**src/rtl/jailbreak_pkg.sv**
```systemverilog
// Shared types for the dataslot command arbiter: FSM states, error codes and
// the command record that is latched from the winning requester.
package jailbreak_pkg;

    typedef enum logic [2:0] {
        ST_IDLE,
        ST_ISSUE,
        ST_WAIT_ACK,
        ST_WAIT_DONE,
        ST_COMPLETE
    } arb_state_t;

    localparam logic [2:0] ERR_NONE        = 3'b000;
    localparam logic [2:0] ERR_ACK_TIMEOUT = 3'b111;

    typedef struct packed {
        logic        write;
        logic [15:0] id;
        logic [31:0] slotoffset;
        logic [31:0] bridgeaddr;
        logic [31:0] length;
    } dataslot_cmd_t;

    function automatic dataslot_cmd_t pack_cmd(
        input logic        write,
        input logic [15:0] id,
        input logic [31:0] slotoffset,
        input logic [31:0] bridgeaddr,
        input logic [31:0] length
    );
        dataslot_cmd_t c;
        c.write      = write;
        c.id         = id;
        c.slotoffset = slotoffset;
        c.bridgeaddr = bridgeaddr;
        c.length     = length;
        return c;
    endfunction

endpackage

```
**src/rtl/rr_arbiter.sv**
```systemverilog
// Combinational round-robin pick: searches upward from the index after
// last_idx, wrapping at NUM_REQ-1, and returns a one-hot grant plus its index.
module rr_arbiter #(
    parameter int NUM_REQ = 2,
    parameter int IDX_W   = $clog2(NUM_REQ)
) (
    input  logic [NUM_REQ-1:0] req,
    input  logic [IDX_W-1:0]   last_idx,
    output logic [NUM_REQ-1:0] grant,
    output logic [IDX_W-1:0]   grant_idx
);

    localparam logic [IDX_W:0] NUM_W = (IDX_W+1)'(NUM_REQ);

    always_comb begin : pick
        logic [IDX_W:0]   sum;
        logic [IDX_W-1:0] cand;
        logic             found;
        grant     = '0;
        grant_idx = '0;
        sum       = '0;
        cand      = '0;
        found     = 1'b0;
        // i = NUM_REQ lands back on last_idx, so the previous owner is tried last
        for (int i = 1; i <= NUM_REQ; i++) begin
            sum = {1'b0, last_idx} + (IDX_W+1)'(i);
            if (sum >= NUM_W) begin
                sum = sum - NUM_W;
            end
            cand = sum[IDX_W-1:0];
            if (!found && req[cand]) begin
                found       = 1'b1;
                grant[cand] = 1'b1;
                grant_idx   = cand;
            end
        end
    end

endmodule

```
**src/rtl/target_dataslot_arbiter.sv**
```systemverilog
// Shares one bridge dataslot command channel among NUM_REQ requesters:
// round-robin grant, clean strobe edge, ack timeout, and a done/err pulse back.
module target_dataslot_arbiter
    import jailbreak_pkg::*;
#(
    parameter int NUM_REQ     = 2,
    parameter int ACK_TIMEOUT = 1024
) (
    input  logic                     clk_74a,
    input  logic                     reset,

    input  logic [NUM_REQ-1:0]       req_valid,
    input  logic [NUM_REQ-1:0]       req_write,
    input  logic [NUM_REQ-1:0][15:0] req_id,
    input  logic [NUM_REQ-1:0][31:0] req_slotoffset,
    input  logic [NUM_REQ-1:0][31:0] req_bridgeaddr,
    input  logic [NUM_REQ-1:0][31:0] req_length,
    output logic [NUM_REQ-1:0]       req_grant,
    output logic [NUM_REQ-1:0]       req_done,
    output logic [2:0]               req_err,

    output logic                     target_dataslot_read,
    output logic                     target_dataslot_write,
    output logic [15:0]              target_dataslot_id,
    output logic [31:0]              target_dataslot_slotoffset,
    output logic [31:0]              target_dataslot_bridgeaddr,
    output logic [31:0]              target_dataslot_length,
    input  logic                     target_dataslot_ack,
    input  logic                     target_dataslot_done,
    input  logic [2:0]               target_dataslot_err,

    output arb_state_t               fsm_state
);

    // Requester side: req_valid is a level held until req_done; the command
    // handler sees a strobe that stays high until ack, then done/err follow.
    localparam int IDX_W = $clog2(NUM_REQ);
    localparam int CNT_W = (ACK_TIMEOUT > 1) ? $clog2(ACK_TIMEOUT) : 1;
    localparam logic [CNT_W-1:0] CNT_LAST  = CNT_W'(ACK_TIMEOUT - 1);
    localparam logic [IDX_W-1:0] LAST_INIT = IDX_W'(NUM_REQ - 1);

    arb_state_t         state;
    dataslot_cmd_t      cmd;
    logic [IDX_W-1:0]   last_idx;
    logic [IDX_W-1:0]   cur_idx;
    logic [CNT_W-1:0]   ack_cnt;
    logic [NUM_REQ-1:0] pick_grant;
    logic [IDX_W-1:0]   pick_idx;

    rr_arbiter #(
        .NUM_REQ (NUM_REQ),
        .IDX_W   (IDX_W)
    ) u_rr (
        .req       (req_valid),
        .last_idx  (last_idx),
        .grant     (pick_grant),
        .grant_idx (pick_idx)
    );

    always_ff @(posedge clk_74a) begin
        if (reset) begin
            state                 <= ST_IDLE;
            cmd                   <= '0;
            last_idx              <= LAST_INIT;
            cur_idx               <= '0;
            ack_cnt               <= '0;
            req_grant             <= '0;
            req_done              <= '0;
            req_err               <= ERR_NONE;
            target_dataslot_read  <= 1'b0;
            target_dataslot_write <= 1'b0;
        end else begin
            req_done <= '0;
            case (state)
                ST_IDLE: begin
                    if (|req_valid) begin
                        cmd <= pack_cmd(req_write[pick_idx], req_id[pick_idx],
                                        req_slotoffset[pick_idx], req_bridgeaddr[pick_idx],
                                        req_length[pick_idx]);
                        req_grant <= pick_grant;
                        cur_idx   <= pick_idx;
                        req_err   <= ERR_NONE;
                        state     <= ST_ISSUE;
                    end
                end
                ST_ISSUE: begin
                    // strobes were low for this whole cycle, so the edge is clean
                    target_dataslot_read  <= !cmd.write;
                    target_dataslot_write <= cmd.write;
                    ack_cnt               <= '0;
                    state                 <= ST_WAIT_ACK;
                end
                ST_WAIT_ACK: begin
                    if (target_dataslot_ack) begin
                        target_dataslot_read  <= 1'b0;
                        target_dataslot_write <= 1'b0;
                        state                 <= ST_WAIT_DONE;
                    end else if (ack_cnt == CNT_LAST) begin
                        target_dataslot_read  <= 1'b0;
                        target_dataslot_write <= 1'b0;
                        req_err               <= ERR_ACK_TIMEOUT;
                        req_done              <= req_grant;
                        state                 <= ST_COMPLETE;
                    end else begin
                        ack_cnt <= ack_cnt + CNT_W'(1);
                    end
                end
                ST_WAIT_DONE: begin
                    if (target_dataslot_done) begin
                        req_err  <= target_dataslot_err;
                        req_done <= req_grant;
                        state    <= ST_COMPLETE;
                    end
                end
                ST_COMPLETE: begin
                    // req_done is high during this cycle; next cycle may rearbitrate
                    req_grant <= '0;
                    last_idx  <= cur_idx;
                    state     <= ST_IDLE;
                end
                default: state <= ST_IDLE;
            endcase
        end
    end

    assign target_dataslot_id         = cmd.id;
    assign target_dataslot_slotoffset = cmd.slotoffset;
    assign target_dataslot_bridgeaddr = cmd.bridgeaddr;
    assign target_dataslot_length     = cmd.length;
    assign fsm_state                  = state;

endmodule

```
**config.mk**
```make
export PLATFORM = ihp-sg13g2
export DESIGN_NAME = target_dataslot_arbiter
export DESIGN_NICKNAME = d
export VERILOG_FILES = /design/src/rtl/jailbreak_pkg.sv /design/src/rtl/rr_arbiter.sv /design/src/rtl/target_dataslot_arbiter.sv
export SDC_FILE = /design/constraint.sdc
export NUM_CORES = 1
export LEC_CHECK = 0
export BUFFER_PORTS_ARGS = -buffer_cell sg13g2_buf_2
export CORE_MARGIN = 20
export CORE_UTILIZATION = 50
export DETAILED_ROUTE_END_ITERATION = 16
export PLACE_DENSITY = 0.83
export SLEW_MARGIN = 40
export SYNTH_ARGS = -nofsm -noshare
export SYNTH_HDL_FRONTEND = slang
export SYNTH_SLANG_ARGS = --single-unit
```
**constraint.sdc**
```tcl
create_clock -name clk_74a -period 1.5 [get_ports clk_74a]
set_input_delay 0.15 -clock clk_74a [delete_from_list [all_inputs] [get_ports clk_74a]]
set_output_delay 0.15 -clock clk_74a [all_outputs]
set_load 0.01 [all_outputs]
```
Yosys cells after proc, flatten, opt, wreduce, memory -nomap -nowiden
Cells that the tools add are included.

word-level totals
  memory bits (read-only) = 0
  bits in latches = 0
  RAM bits = 0
  memories kept = 0
  bits in registers = 137

operators by class
  div/mod/pow operators = 0
  reduce and logical (&&, ||, !) cells = 16
  equality and inequality tests = 11
  bitwise gates (word level) = 1
  shift operators = 0
  add/sub/neg operators = 5
  multiply operators = 0
  mux-type cells = 48
  magnitude comparators = 7

operator list
  kind                   count
  $mux 32                6
  $mux 16                2
  $mux 3                 8
  $mux 10                2
  $pmux 10 s2            1
  $mux 1                 15
  $mux 2                 6
  $pmux 3 s4             1
  $add 10x1->10 const B  1
  $eq 10x10->1 const B   1
  $ne 2x2->1 const B     5
  $pmux 3 s3             1
  $pmux 2 s2             2
  $eq 3x2->1 const B     2
  $lt 1x2->1 const B     3
  $reduce_and 2->1       3
  $reduce_and 3->1       2
  $reduce_and 5->1       1
  $ge 2x2->1 const B     2
  $pmux 1 s2             2
  $reduce_bool 2->1      2
  $eq 3x1->1 const B     1
  $eq 3x3->1 const B     1
  $logic_and 1x1->1      3
  other kinds (11)       15

Longest topological paths before layout
Gate-level depths: netlist (run 1).

  word-level depth = 12
  gate-level depth with buffers = 8
  gate-level depth less buffers = 5

By module
A second synthesis (run 1) with hierarchy kept.

second synthesis, totals
  cell total of the unflattened synthesis = 1014
  area total of the unflattened synthesis = 15393.2 µm²

modules (own cells, without submodules)
  module                   cells an instance  instances  sequential area each (µm²)  area each (µm²)
  target_dataslot_arbiter  1009               1          6711.5                      15353.3
  rr_arbiter               5                  1          0.0                         39.9

Worst setup path before layout (run 1)
OpenSTA, ideal clock, no wires.

  path type = register -> register
  from = reg state[2] (netlist: fsm_state[2])
  to = reg ack_cnt[5]
  path slack = 0.392 ns
  buffers on the path = 2
  cell stages (with the launch flop) = 7
  arrival time = 0.982 ns
  period minus slack after synthesis = 1.108 ns
  required time = 1.374 ns
  library setup time = 0.126 ns
  cell sequence = dfrbpq_1 buf_16 nor4_2 a21oi_2 buf_8 o21ai_1 a21oi_1

between the ends
  cells in the longest elaborated chain, start to end = 3
  elaborated cells on any way between the ends = 7

RTL lines
  element                                                    line                            text
  start, declared                                            target_dataslot_arbiter.sv:42   arb_state_t state;
  start signal, assigned                                     target_dataslot_arbiter.sv:62   state <= ST_IDLE;
  start signal, assigned                                     target_dataslot_arbiter.sv:83   state <= ST_ISSUE;
  start signal, assigned                                     target_dataslot_arbiter.sv:91   state <= ST_WAIT_ACK;
  $eq 3x2->1 or $eq 3x1->1 (tied branches)                   target_dataslot_arbiter.sv:74   case (state)
  $ne 2x2->1 (no line) or $reduce_bool 2->1 (tied branches)  n/a
  $reduce_and 3->1 (no line)                                 n/a
  end signal, assigned                                       target_dataslot_arbiter.sv:105  ack_cnt <= ack_cnt + CNT_W'(1);
  end, declared                                              target_dataslot_arbiter.sv:46   logic [CNT_W-1:0] ack_cnt;

Several ways; a longest one is shown, not always the timed one.
A chain may end at the register's enable or synchronous reset.

Final worst setup path (run 1)
  from = reg state[1] (netlist: fsm_state[1])
  to = reg cmd, in the netlist target_dataslot_length[13]

between the ends
  cells in the longest elaborated chain, start to end = 2

RTL lines
  element                     line                           text
  $logic_not 3->1             target_dataslot_arbiter.sv:74
  $reduce_and 2->1 (no line)  n/a
  end signal, assigned        target_dataslot_arbiter.sv:77  cmd <= pack_cmd(req_write[pick_idx], req_id[pick_idx],
  end, declared               target_dataslot_arbiter.sv:43  dataslot_cmd_t cmd;

Every way passes these cells.

==> results of run 1 <==
-- registers in the layout, indices dropped and copies added, names as in the netlist --
register,count
target_dataslot_read,1
target_dataslot_write,1
fsm_state,3
req_grant,2
target_dataslot_slotoffset,32
last_idx,1
target_dataslot_bridgeaddr,32
ack_cnt,10
target_dataslot_id,16
cmd,1
req_err,3
target_dataslot_length,32
cur_idx,1
req_done,2
-- power by group --
part / internal (mW) / switching [mW] / total [mW]
logic: 1.05 / 1.21 / 2.26
clock network: 3.17 / 1.33 / 4.51
registers: 5.67 / 0.187 / 5.85
total: 9.89 / 2.73 / 12.6
-- worst max-delay path, cell delays in order (launching register included) --
cell	delay (ns)
dfrbpq_1	0.22
nor3_1	0.20
nor2b_1	0.25
buf_8	0.14
buf_1	0.17
nor2_1	0.08
nor3_1	0.14
-- cell families (layout without fill, tap and decap cells) --
group	count (synthesis)	after routing	synth area share
mux	113	113	0.145
other cells	1	137	0.000514
compound gates	44	44	0.0308
buf+inv	184	526	0.114
simple gates	407	407	0.234
flops	137	137	0.475
-- layout make-up --
| cell class | count | area share |
|---|---|---|
| multi-input cells | 564 | 0.299 |
| tie cells | 137 | 0.0514 |
| clock buffers | 49 | 0.0778 |
| inverters | 11 | 0.00319 |
| clock inverters | 9 | 0.00253 |
| repair buffers | 457 | 0.218 |
| flip-flops and latches | 137 | 0.347 |
-- what timing repair did --
item	in CTS	in global routing
setup buffers	0	0
hold buffers	2	0
hold endpoints to repair	3	0
-- cell usage after synthesis --
library cell	count	share of area
nor2_1	239	0.12
dfrbpq_1	137	0.48
buf_1	131	0.067
nor3_1	119	0.076
mux2_1	113	0.15
buf_2	26	0.017
a21oi_1	19	0.012
o21ai_1	16	0.010
nand2_1	12	0.0062
buf_8	11	0.018
inv_1	10	0.0039
nor2b_1	6	0.0039
and2_1	5	0.0032
nand3_1	5	0.0032
nand3b_1	5	0.0045
a221oi_1	4	0.0041
buf_4	4	0.0041
nand2b_1	4	0.0026
nand4_1	4	0.0031
a22oi_1	3	0.0023
and3_1	3	0.0027
and4_1	2	0.0021
a21o_1	1	0.00090
a21oi_2	1	0.0010
buf_16	1	0.0032
inv_2	1	0.00051
nor2_2	1	0.00077
nor4_1	1	0.00077
nor4_2	1	0.0015
tiehi	1	0.00051
-- placed cells by master, fill, tap and decap left out, types with 2 or more instances in the layout --
cell and count:
a21oi_1 19, a221oi_1 4, a22oi_1 3, and2_1 5, and3_1 3, and4_1 2, buf_1 69, buf_16 16
buf_2 370, buf_4 5, buf_8 44, dfrbpq_1 137, dlygate4sd3_1 2, inv_1 19, mux2_1 113, nand2_1 12
nand2b_1 4, nand3_1 5, nand3b_1 5, nand4_1 4, nor2_1 239, nor2b_1 6, nor3_1 119, o21ai_1 16
tiehi 137
-- per-stage QoR --
stage,util,instance area [µm²]
floorplan,-,15100
global placement,0.652,17700
detailed placement,0.652,17700
CTS,0.710,19300
global route,0.710,19300
finish,0.710,19300
-- worst max-delay path by stage --
stage	start	to	slack [ns]	depth (start not counted)
after CTS	fsm_state[1]	target_dataslot_length[13]	0.15	6
after global routing	fsm_state[1]	target_dataslot_length[5]	0.002	7
after detailed placement	fsm_state[1]	target_dataslot_length[5]	0.17	7
after floorplan	fsm_state[2]	ack_cnt[5]	0.39	6
after global placement	req_valid[1]	target_dataslot_bridgeaddr[0]	0.22	9
final	fsm_state[1]	target_dataslot_length[13]	0.15	6
-- layer usage --
metal / vias up / global-route usage
Metal5: - / 0
Metal2: 3181 / 0.281
Metal1: 3762 / -
Metal3: 134 / 0.163
Metal4: 4 / 0.00228
==> impl_metrics.json, run 1 <==
{
  "die_h_um": 208,
  "cts_tree": "built",
  "wl_metal3_um": 14800,
  "portBuffers": 358,
  "r2r_cells": 6,
  "dieWidth_um": 208,
  "first_iter_violations": 366,
  "wl_metal2_um": 20000,
  "clock-sinks": 137,
  "final_layout_size_suffix_gt1_frac": 0.322,
  "dieArea_mm2": 0.0433,
  "htreeDepth": 5,
  "max_slew_margin": 0.907,
  "crit_arrival_ns": 1.57,
  "gp_congestion": 0.623,
  "drcViolationCount": 0,
  "worstPathRequired_ns": 1.72,
  "fin_ws_ns": 0.148,
  "tightest_slew_ns": 0.233,
  "finalMaxSlewViolations": 0,
  "timing.rr.start": "fsm_state[1]",
  "max_freq_mhz": 740,
  "final_hold_viol_count": 0,
  "p_per_area_mw_per_mm2": 653,
  "vias_per_cell": 5.19,
  "grt_pass1_vias": 7563,
  "hp-class": "input port to register",
  "synthesis.area_mm2": 0.0141,
  "min_to": "ack_cnt[6]",
  "taps": 0,
  "grt_pass1_wl_um": 52500,
  "cts_buffers": 49,
  "first_pass_iters": 5,
  "ys_seq_area_frac": 0.475,
  "via_count": 7081,
  "worstSetupPathType": "register to register",
  "place_hpwl_um": 29300,
  "r2r-end": "target_dataslot_length[13]",
  "p_total_mw": 12.6,
  "fin_cells": 1364,
  "min_period_ns": 1.35,
  "irDropWorstVdd_v": 0.00599,
  "avgSynthCellArea_um2": 15.9,
  "min_path_cells": 2,
  "root_buffer": "buf_8",
  "top_layer": "Metal5",
  "postCtsResizedCells": 0,
  "antenna_found_initial": 0,
  "rrSetupSlack_ns": 0.15,
  "setup_violations": 0,
  "clk_latency_ns": 0.37,
  "wl_metal4_um": 789,
  "grt_setup_unrepaired": "false",
  "outcome": "complete, but fails checks",
  "ant_nets": 0,
  "nFillCells": 1265,
  "dp.cells": 1304,
  "skew_ns": 0.00777,
  "violations": "fanout limit",
  "seq_area_mm2": 0.00671,
  "synth-seq-cells": 137,
  "rows": 43,
  "start_util": 0.518,
  "whs_ns": 0.00792,
  "p_leak_nw": 641,
  "antenna_cells": 0,
  "netlist_instances": 886,
  "place_ws_ns": 0.169,
  "clk_pin_slew_ns": 0.03,
  "ys_types": 30,
  "io_pins": 359,
  "syn2layout_area_growth_pct": 36.9,
  "drv_fanout": 1,
  "track_usage": 0.108,
  "finalSetupTns_ns": 0,
  "cts_buffer_depth": 3,
  "routedWlPerCell_um": 26.1,
  "grt_start_max_net_pins": 17,
  "final_nets": 1592,
  "period_share": 0.901,
  "yosysWarnings": 1,
  "worstPathMaxFanout": 8,
  "crit_path_end_kind": "register",
  "wl_um": 35600,
  "multiInputGateArea_mm2": 0.00579,
  "core-area_mm2": 0.0272,
  "max-cap-violations": 0,
  "min_from": "reset",
  "grt_overflow": 0,
  "setup.worst_path.start_class": "register"
}
Power figures use the tool's default switching activity.
==> run 2: changes to the inputs <==
--- a/config.mk
+++ b/config.mk
@@ -9,7 +9,9 @@
 export CORE_MARGIN = 20
 export CORE_UTILIZATION = 50
 export DETAILED_ROUTE_END_ITERATION = 16
+export GPL_TIMING_DRIVEN = 0
 export PLACE_DENSITY = 0.83
+export REMOVE_ABC_BUFFERS = 1
 export SLEW_MARGIN = 40
 export SYNTH_ARGS = -nofsm -noshare
 export SYNTH_HDL_FRONTEND = slang
==> impl_metrics.json, run 2 (same netlist as run 1, synthesis figures left out) <==
{
  "timing.rr.start": "fsm_state[0]",
  "gp_congestion": 0.652,
  "finalMaxSlewViolations": 0,
  "rrSetupSlack_ns": 0.09,
  "clk_latency_ns": 0.36,
  "crit_path_end_kind": "register",
  "worstSetupPathType": "register to register",
  "crit_arrival_ns": 1.63,
  "wl_metal3_um": 16500,
  "wl_metal4_um": 985,
  "period_share": 0.939,
  "max-cap-violations": 0,
  "vias_per_cell": 5.24,
  "io_pins": 359,
  "dieWidth_um": 208,
  "r2r_cells": 9,
  "rows": 43,
  "syn2layout_area_growth_pct": 35.4,
  "tightest_slew_ns": 0.402,
  "p_leak_nw": 640,
  "root_buffer": "buf_8",
  "dp.cells": 1298,
  "grt_start_max_net_pins": 17,
  "drv_fanout": 1,
  "die_h_um": 208,
  "final_common_cell": "buf_2",
  "fin_cells": 1357,
  "taps": 0,
  "clock-sinks": 137,
  "cts_buffer_depth": 3,
  "antenna_cells": 0,
  "start_util": 0.518,
  "cts_tree": "built",
  "hp-class": "input port to register",
  "wl_metal2_um": 20100,
  "worstPathRequired_ns": 1.72,
  "setup.worst_path.start_class": "register",
  "p_per_area_mw_per_mm2": 658,
  "track_usage": 0.114,
  "htreeDepth": 5,
  "grt_pass1_wl_um": 54500,
  "nFillCells": 1321,
  "skew_ns": 0.00452,
  "min_path_cells": 3,
  "whs_ns": 0.0258,
  "dieArea_mm2": 0.0433,
  "portBuffers": 358,
  "clk_pin_slew_ns": 0.02,
  "grt_overflow": 0,
  "final_hold_viol_count": 0,
  "outcome": "complete, but fails checks",
  "final_nets": 1585,
  "violations": "fanout limit",
  "finalSetupTns_ns": 0,
  "min_from": "target_dataslot_done",
  "final_layout_size_suffix_gt1_frac": 0.324,
  "setup_violations": 0,
  "routedWlPerCell_um": 27.7,
  "first_iter_violations": 363,
  "antenna_found_initial": 0,
  "cts_buffers": 49,
  "wl_um": 37600,
  "layout_common_cells": "buf_2, nor2_1, dfrbpq_1, tiehi, nor3_1",
  "core-area_mm2": 0.0272,
  "max_freq_mhz": 710,
  "post-route-util": 0.702,
  "ctsHoldBuffers": 0,
  "via_count": 7111,
  "first_pass_iters": 4,
  "r2r-end": "target_dataslot_bridgeaddr[2]",
  "worstPathMaxFanout": 8,
  "min_period_ns": 1.41,
  "grt_pass1_vias": 7477,
  "irDropWorstVdd_v": 0.00786,
  "place_hpwl_um": 30800,
  "min_to": "fsm_state[2]",
  "ant_nets": 0,
  "max_slew_margin": 0.840,
  "drcViolationCount": 0
}
[run 2: where the power goes]
part	internal (mW)	total [mW]	switching, mW
registers	5.67	5.85	0.185
logic	0.992	2.23	1.24
clock network	3.17	4.49	1.32
total	9.83	12.6	2.74
[run 2: how the worst max path moves through the flow]
stage / from / end / slack (ns) / cells past startpoint
2_1_floorplan: req_valid[1] / cmd[112] / -2.88 / 5
3_5_place_dp: req_valid[1] / target_dataslot_slotoffset[29] / -0.37 / 10
3_3_place_gp: req_valid[1] / target_dataslot_bridgeaddr[16] / -4.26 / 6
6_report: fsm_state[0] / target_dataslot_bridgeaddr[2] / 0.09 / 9
4_1_cts: fsm_state[0] / target_dataslot_slotoffset[5] / 0.01 / 9
5_1_grt: fsm_state[0] / target_dataslot_bridgeaddr[2] / -0.006 / 9
[run 2: final cells by class]
type / count / area (µm²) / area share
repair buffers: 450 / 3980 / 0.208
clock buffers: 49 / 1500 / 0.0787
tie cells: 137 / 994 / 0.0520
flip-flops and latches: 137 / 6710 / 0.351
multi-input cells: 564 / 5810 / 0.304
clock inverters: 9 / 49.0 / 0.00256
inverters: 11 / 61.7 / 0.00323
[run 2: per-layer routing]
layer / GRT usage / part of all wire
Metal2: 0.285 / 0.53
Metal3: 0.180 / 0.44
Metal4: 0.00166 / 0.026
Metal5: 0 / 0.00027
[run 2: worst max-delay path, stage by stage (launching register included)]
cell	delay, ns
dfrbpq_1	0.17
buf_2	0.12
nor3_2	0.15
nor2b_1	0.14
buf_2	0.11
buf_4	0.13
buf_2	0.15
buf_4	0.15
nor2_1	0.04
nor3_1	0.11
[run 2: through the flow]
step	power (mW)	instance area, µm²	setup slack (ns)
floorplan	7.25	13600	-2.88
global placement	8.46	16800	-4.26
detailed placement	8.06	17500	-0.370
CTS	12.6	19100	0.0141
global route	13.0	19100	-0.00598
finish	12.6	19100	0.0918
[run 2: timing repair]
action / 4_1_cts / 5_1_grt
setup endpoints to repair: 95 / 69
gates resized for setup: 20 / 12
setup buffers: 0 / 2
==> run 3: changes to the inputs <==
--- a/config.mk
+++ b/config.mk
@@ -7,11 +7,12 @@
 export LEC_CHECK = 0
 export BUFFER_PORTS_ARGS = -buffer_cell sg13g2_buf_2
 export CORE_MARGIN = 20
-export CORE_UTILIZATION = 50
+export CORE_UTILIZATION = 25
 export DETAILED_ROUTE_END_ITERATION = 16
 export GPL_TIMING_DRIVEN = 0
-export PLACE_DENSITY = 0.83
+export PLACE_DENSITY = 0.47
 export REMOVE_ABC_BUFFERS = 1
+export SKIP_CTS_REPAIR_TIMING = 1
 export SLEW_MARGIN = 40
 export SYNTH_ARGS = -nofsm -noshare
 export SYNTH_HDL_FRONTEND = slang
==> impl_metrics.json, run 3 (same netlist as run 1, synthesis figures left out) <==
{
  "pwr-share-clk": 0.361,
  "drv_fanout": 1,
  "worstSetupPathType": "register to register",
  "p_int_mw": 9.88,
  "rows": 62,
  "final_hold_viol_count": 0,
  "io_pins": 359,
  "place_ws_ns": -0.622,
  "crit_path_end_kind": "register",
  "ant_nets": 0,
  "antenna_cells": 0,
  "netSwitchingFraction": 0.224,
  "skew_ns": 0.00750,
  "core-area_mm2": 0.0556,
  "final_common_cell": "buf_2",
  "p_per_area_mw_per_mm2": 661,
  "dieWidth_um": 278,
  "tightest_slew_ns": 0.255,
  "start_util": 0.254,
  "clk_pin_slew_ns": 0.03,
  "root_buffer": "buf_8",
  "cp_num_buf_inv": 5,
  "cts_buffer_depth": 3,
  "p_comb_frac": 0.180,
  "max_slew_margin": 0.898,
  "worstPathMaxFanout": 8,
  "clk_latency_ns": 0.37,
  "setup.worst_path.start_class": "register",
  "cts_tree": "built",
  "routedWlPerCell_um": 30.2,
  "setup_violations": 0,
  "multiInputGateArea_mm2": 0.00581,
  "p_leak_nw": 2370,
  "whs_ns": 0.0187,
  "first_iter_violations": 184,
  "clock-sinks": 137,
  "violations": "fanout limit",
  "via_count": 6945,
  "path_delay_family": "buffers and inverters",
  "max_freq_mhz": 716,
  "worstPathRequired_ns": 1.74,
  "path_cells": "a21oi_2 > buf_2 > buf_2 > buf_2 > buf_2 > buf_4 > mux2_1 > nor2_1 > nor3_1",
  "dp.cells": 1297,
  "fin_ws_ns": 0.103,
  "finalMaxSlewViolations": 0,
  "fin_cells": 1361,
  "grt_pass1_vias": 7836,
  "first_pass_iters": 4,
  "seq_area_mm2": 0.00671,
  "portBuffers": 358,
  "dieArea_mm2": 0.0771,
  "cp_common_cell": "buf_2",
  "hp-class": "input port to register",
  "wl_um": 41100,
  "netSwitchingPower_mw": 2.85,
  "final_layout_size_suffix_gt1_frac": 0.334,
  "crit_slowest_cell": "dfrbpq_1",
  "gp_congestion": 0.610,
  "min_period_ns": 1.40,
  "taps": 0,
  "grt_overflow": 0,
  "irDropWorstVdd_v": 0.00746,
  "vias_per_cell": 5.10,
  "nFillCells": 3700,
  "period_share": 0.931,
  "track_usage": 0.0687,
  "antenna_found_initial": 0,
  "htreeDepth": 5,
  "drcViolationCount": 0,
  "max-cap-violations": 0,
  "outcome": "complete, but fails checks",
  "grt_start_max_net_pins": 17,
  "final_nets": 1589,
  "place_hpwl_um": 33600,
  "sequentialPowerShare": 0.459,
  "slowest_delay_ns": 0.20,
  "cts_buffers": 49,
  "layout_common_cells": "buf_2, nor2_1, dfrbpq_1, tiehi, nor3_1",
  "grt_pass1_wl_um": 59200,
  "die_h_um": 278,
  "syn2layout_area_growth_pct": 36.4,
  "crit_arrival_ns": 1.64
}
==> run 3: changes by cell type in the layout (fill, tap and decap cells not counted), sizes merged <==
cell and change:
buf +3, dlygate4sd3 +1
==> run 3: path summary, 6_finish.rpt <==
kind / from / depth (start not counted) / slack (ns) / endpoint
min reg2reg: req_grant[1] / 1 / 0.29 / req_done[1]
min: req_valid[0] / 3 / 0.02 / req_grant[0]
max reg2reg: last_idx / 9 / 0.10 / target_dataslot_length[22]
max: last_idx / 9 / 0.10 / target_dataslot_length[22]
==> run 3: final cells by class <==
type / instances / area share
inverters: 11 / 0.00320
flip-flops and latches: 137 / 0.348
repair buffers: 454 / 0.215
tie cells: 137 / 0.0516
clock inverters: 9 / 0.00254
multi-input cells: 564 / 0.302
clock buffers: 49 / 0.0781
==> run 3: metal layers <==
layer / global-route usage / routed length [µm] / share of wire
Metal2: 0.153 / 20700 / 0.50
Metal3: 0.124 / 20300 / 0.49
Metal5: 0 / 0 / 0
Metal4: 0 / 94 / 0.0023
==> run 3: power groups by stage <==
stage | combinational [mW] | sequential (mW) | clock (mW)
3_3_place_gp | 2.65 | 5.81 | 0
3_5_place_dp | 2.26 | 5.88 | 0
5_1_grt | 2.58 | 5.88 | 4.90
6_report | 2.30 | 5.84 | 4.59
4_1_cts | 2.27 | 5.84 | 4.71
2_1_floorplan | 1.28 | 5.97 | 0
==> run 3: metrics by stage <==
| step | setup TNS (ns) | total power [mW] | cell area [µm²] | util |
|---|---|---|---|---|
| floorplan | -331.38 | 7.25 | 13600 | - |
| global placement | -514.48 | 8.46 | 16800 | 0.302 |
| detailed placement | -45.12 | 8.15 | 17500 | 0.314 |
| CTS | -41.80 | 12.8 | 19000 | 0.342 |
| global route | -0.0855 | 13.4 | 19300 | 0.347 |
| finish | 0 | 12.7 | 19300 | 0.347 |
==> run 3: worst reg2reg max path, stage by stage (launching register included) <==
cell and delay (ns):
dfrbpq_1 0.20, a21oi_2 0.11, buf_2 0.12, buf_2 0.14
buf_2 0.16, buf_2 0.13, buf_4 0.13, mux2_1 0.18
nor2_1 0.06, nor3_1 0.04
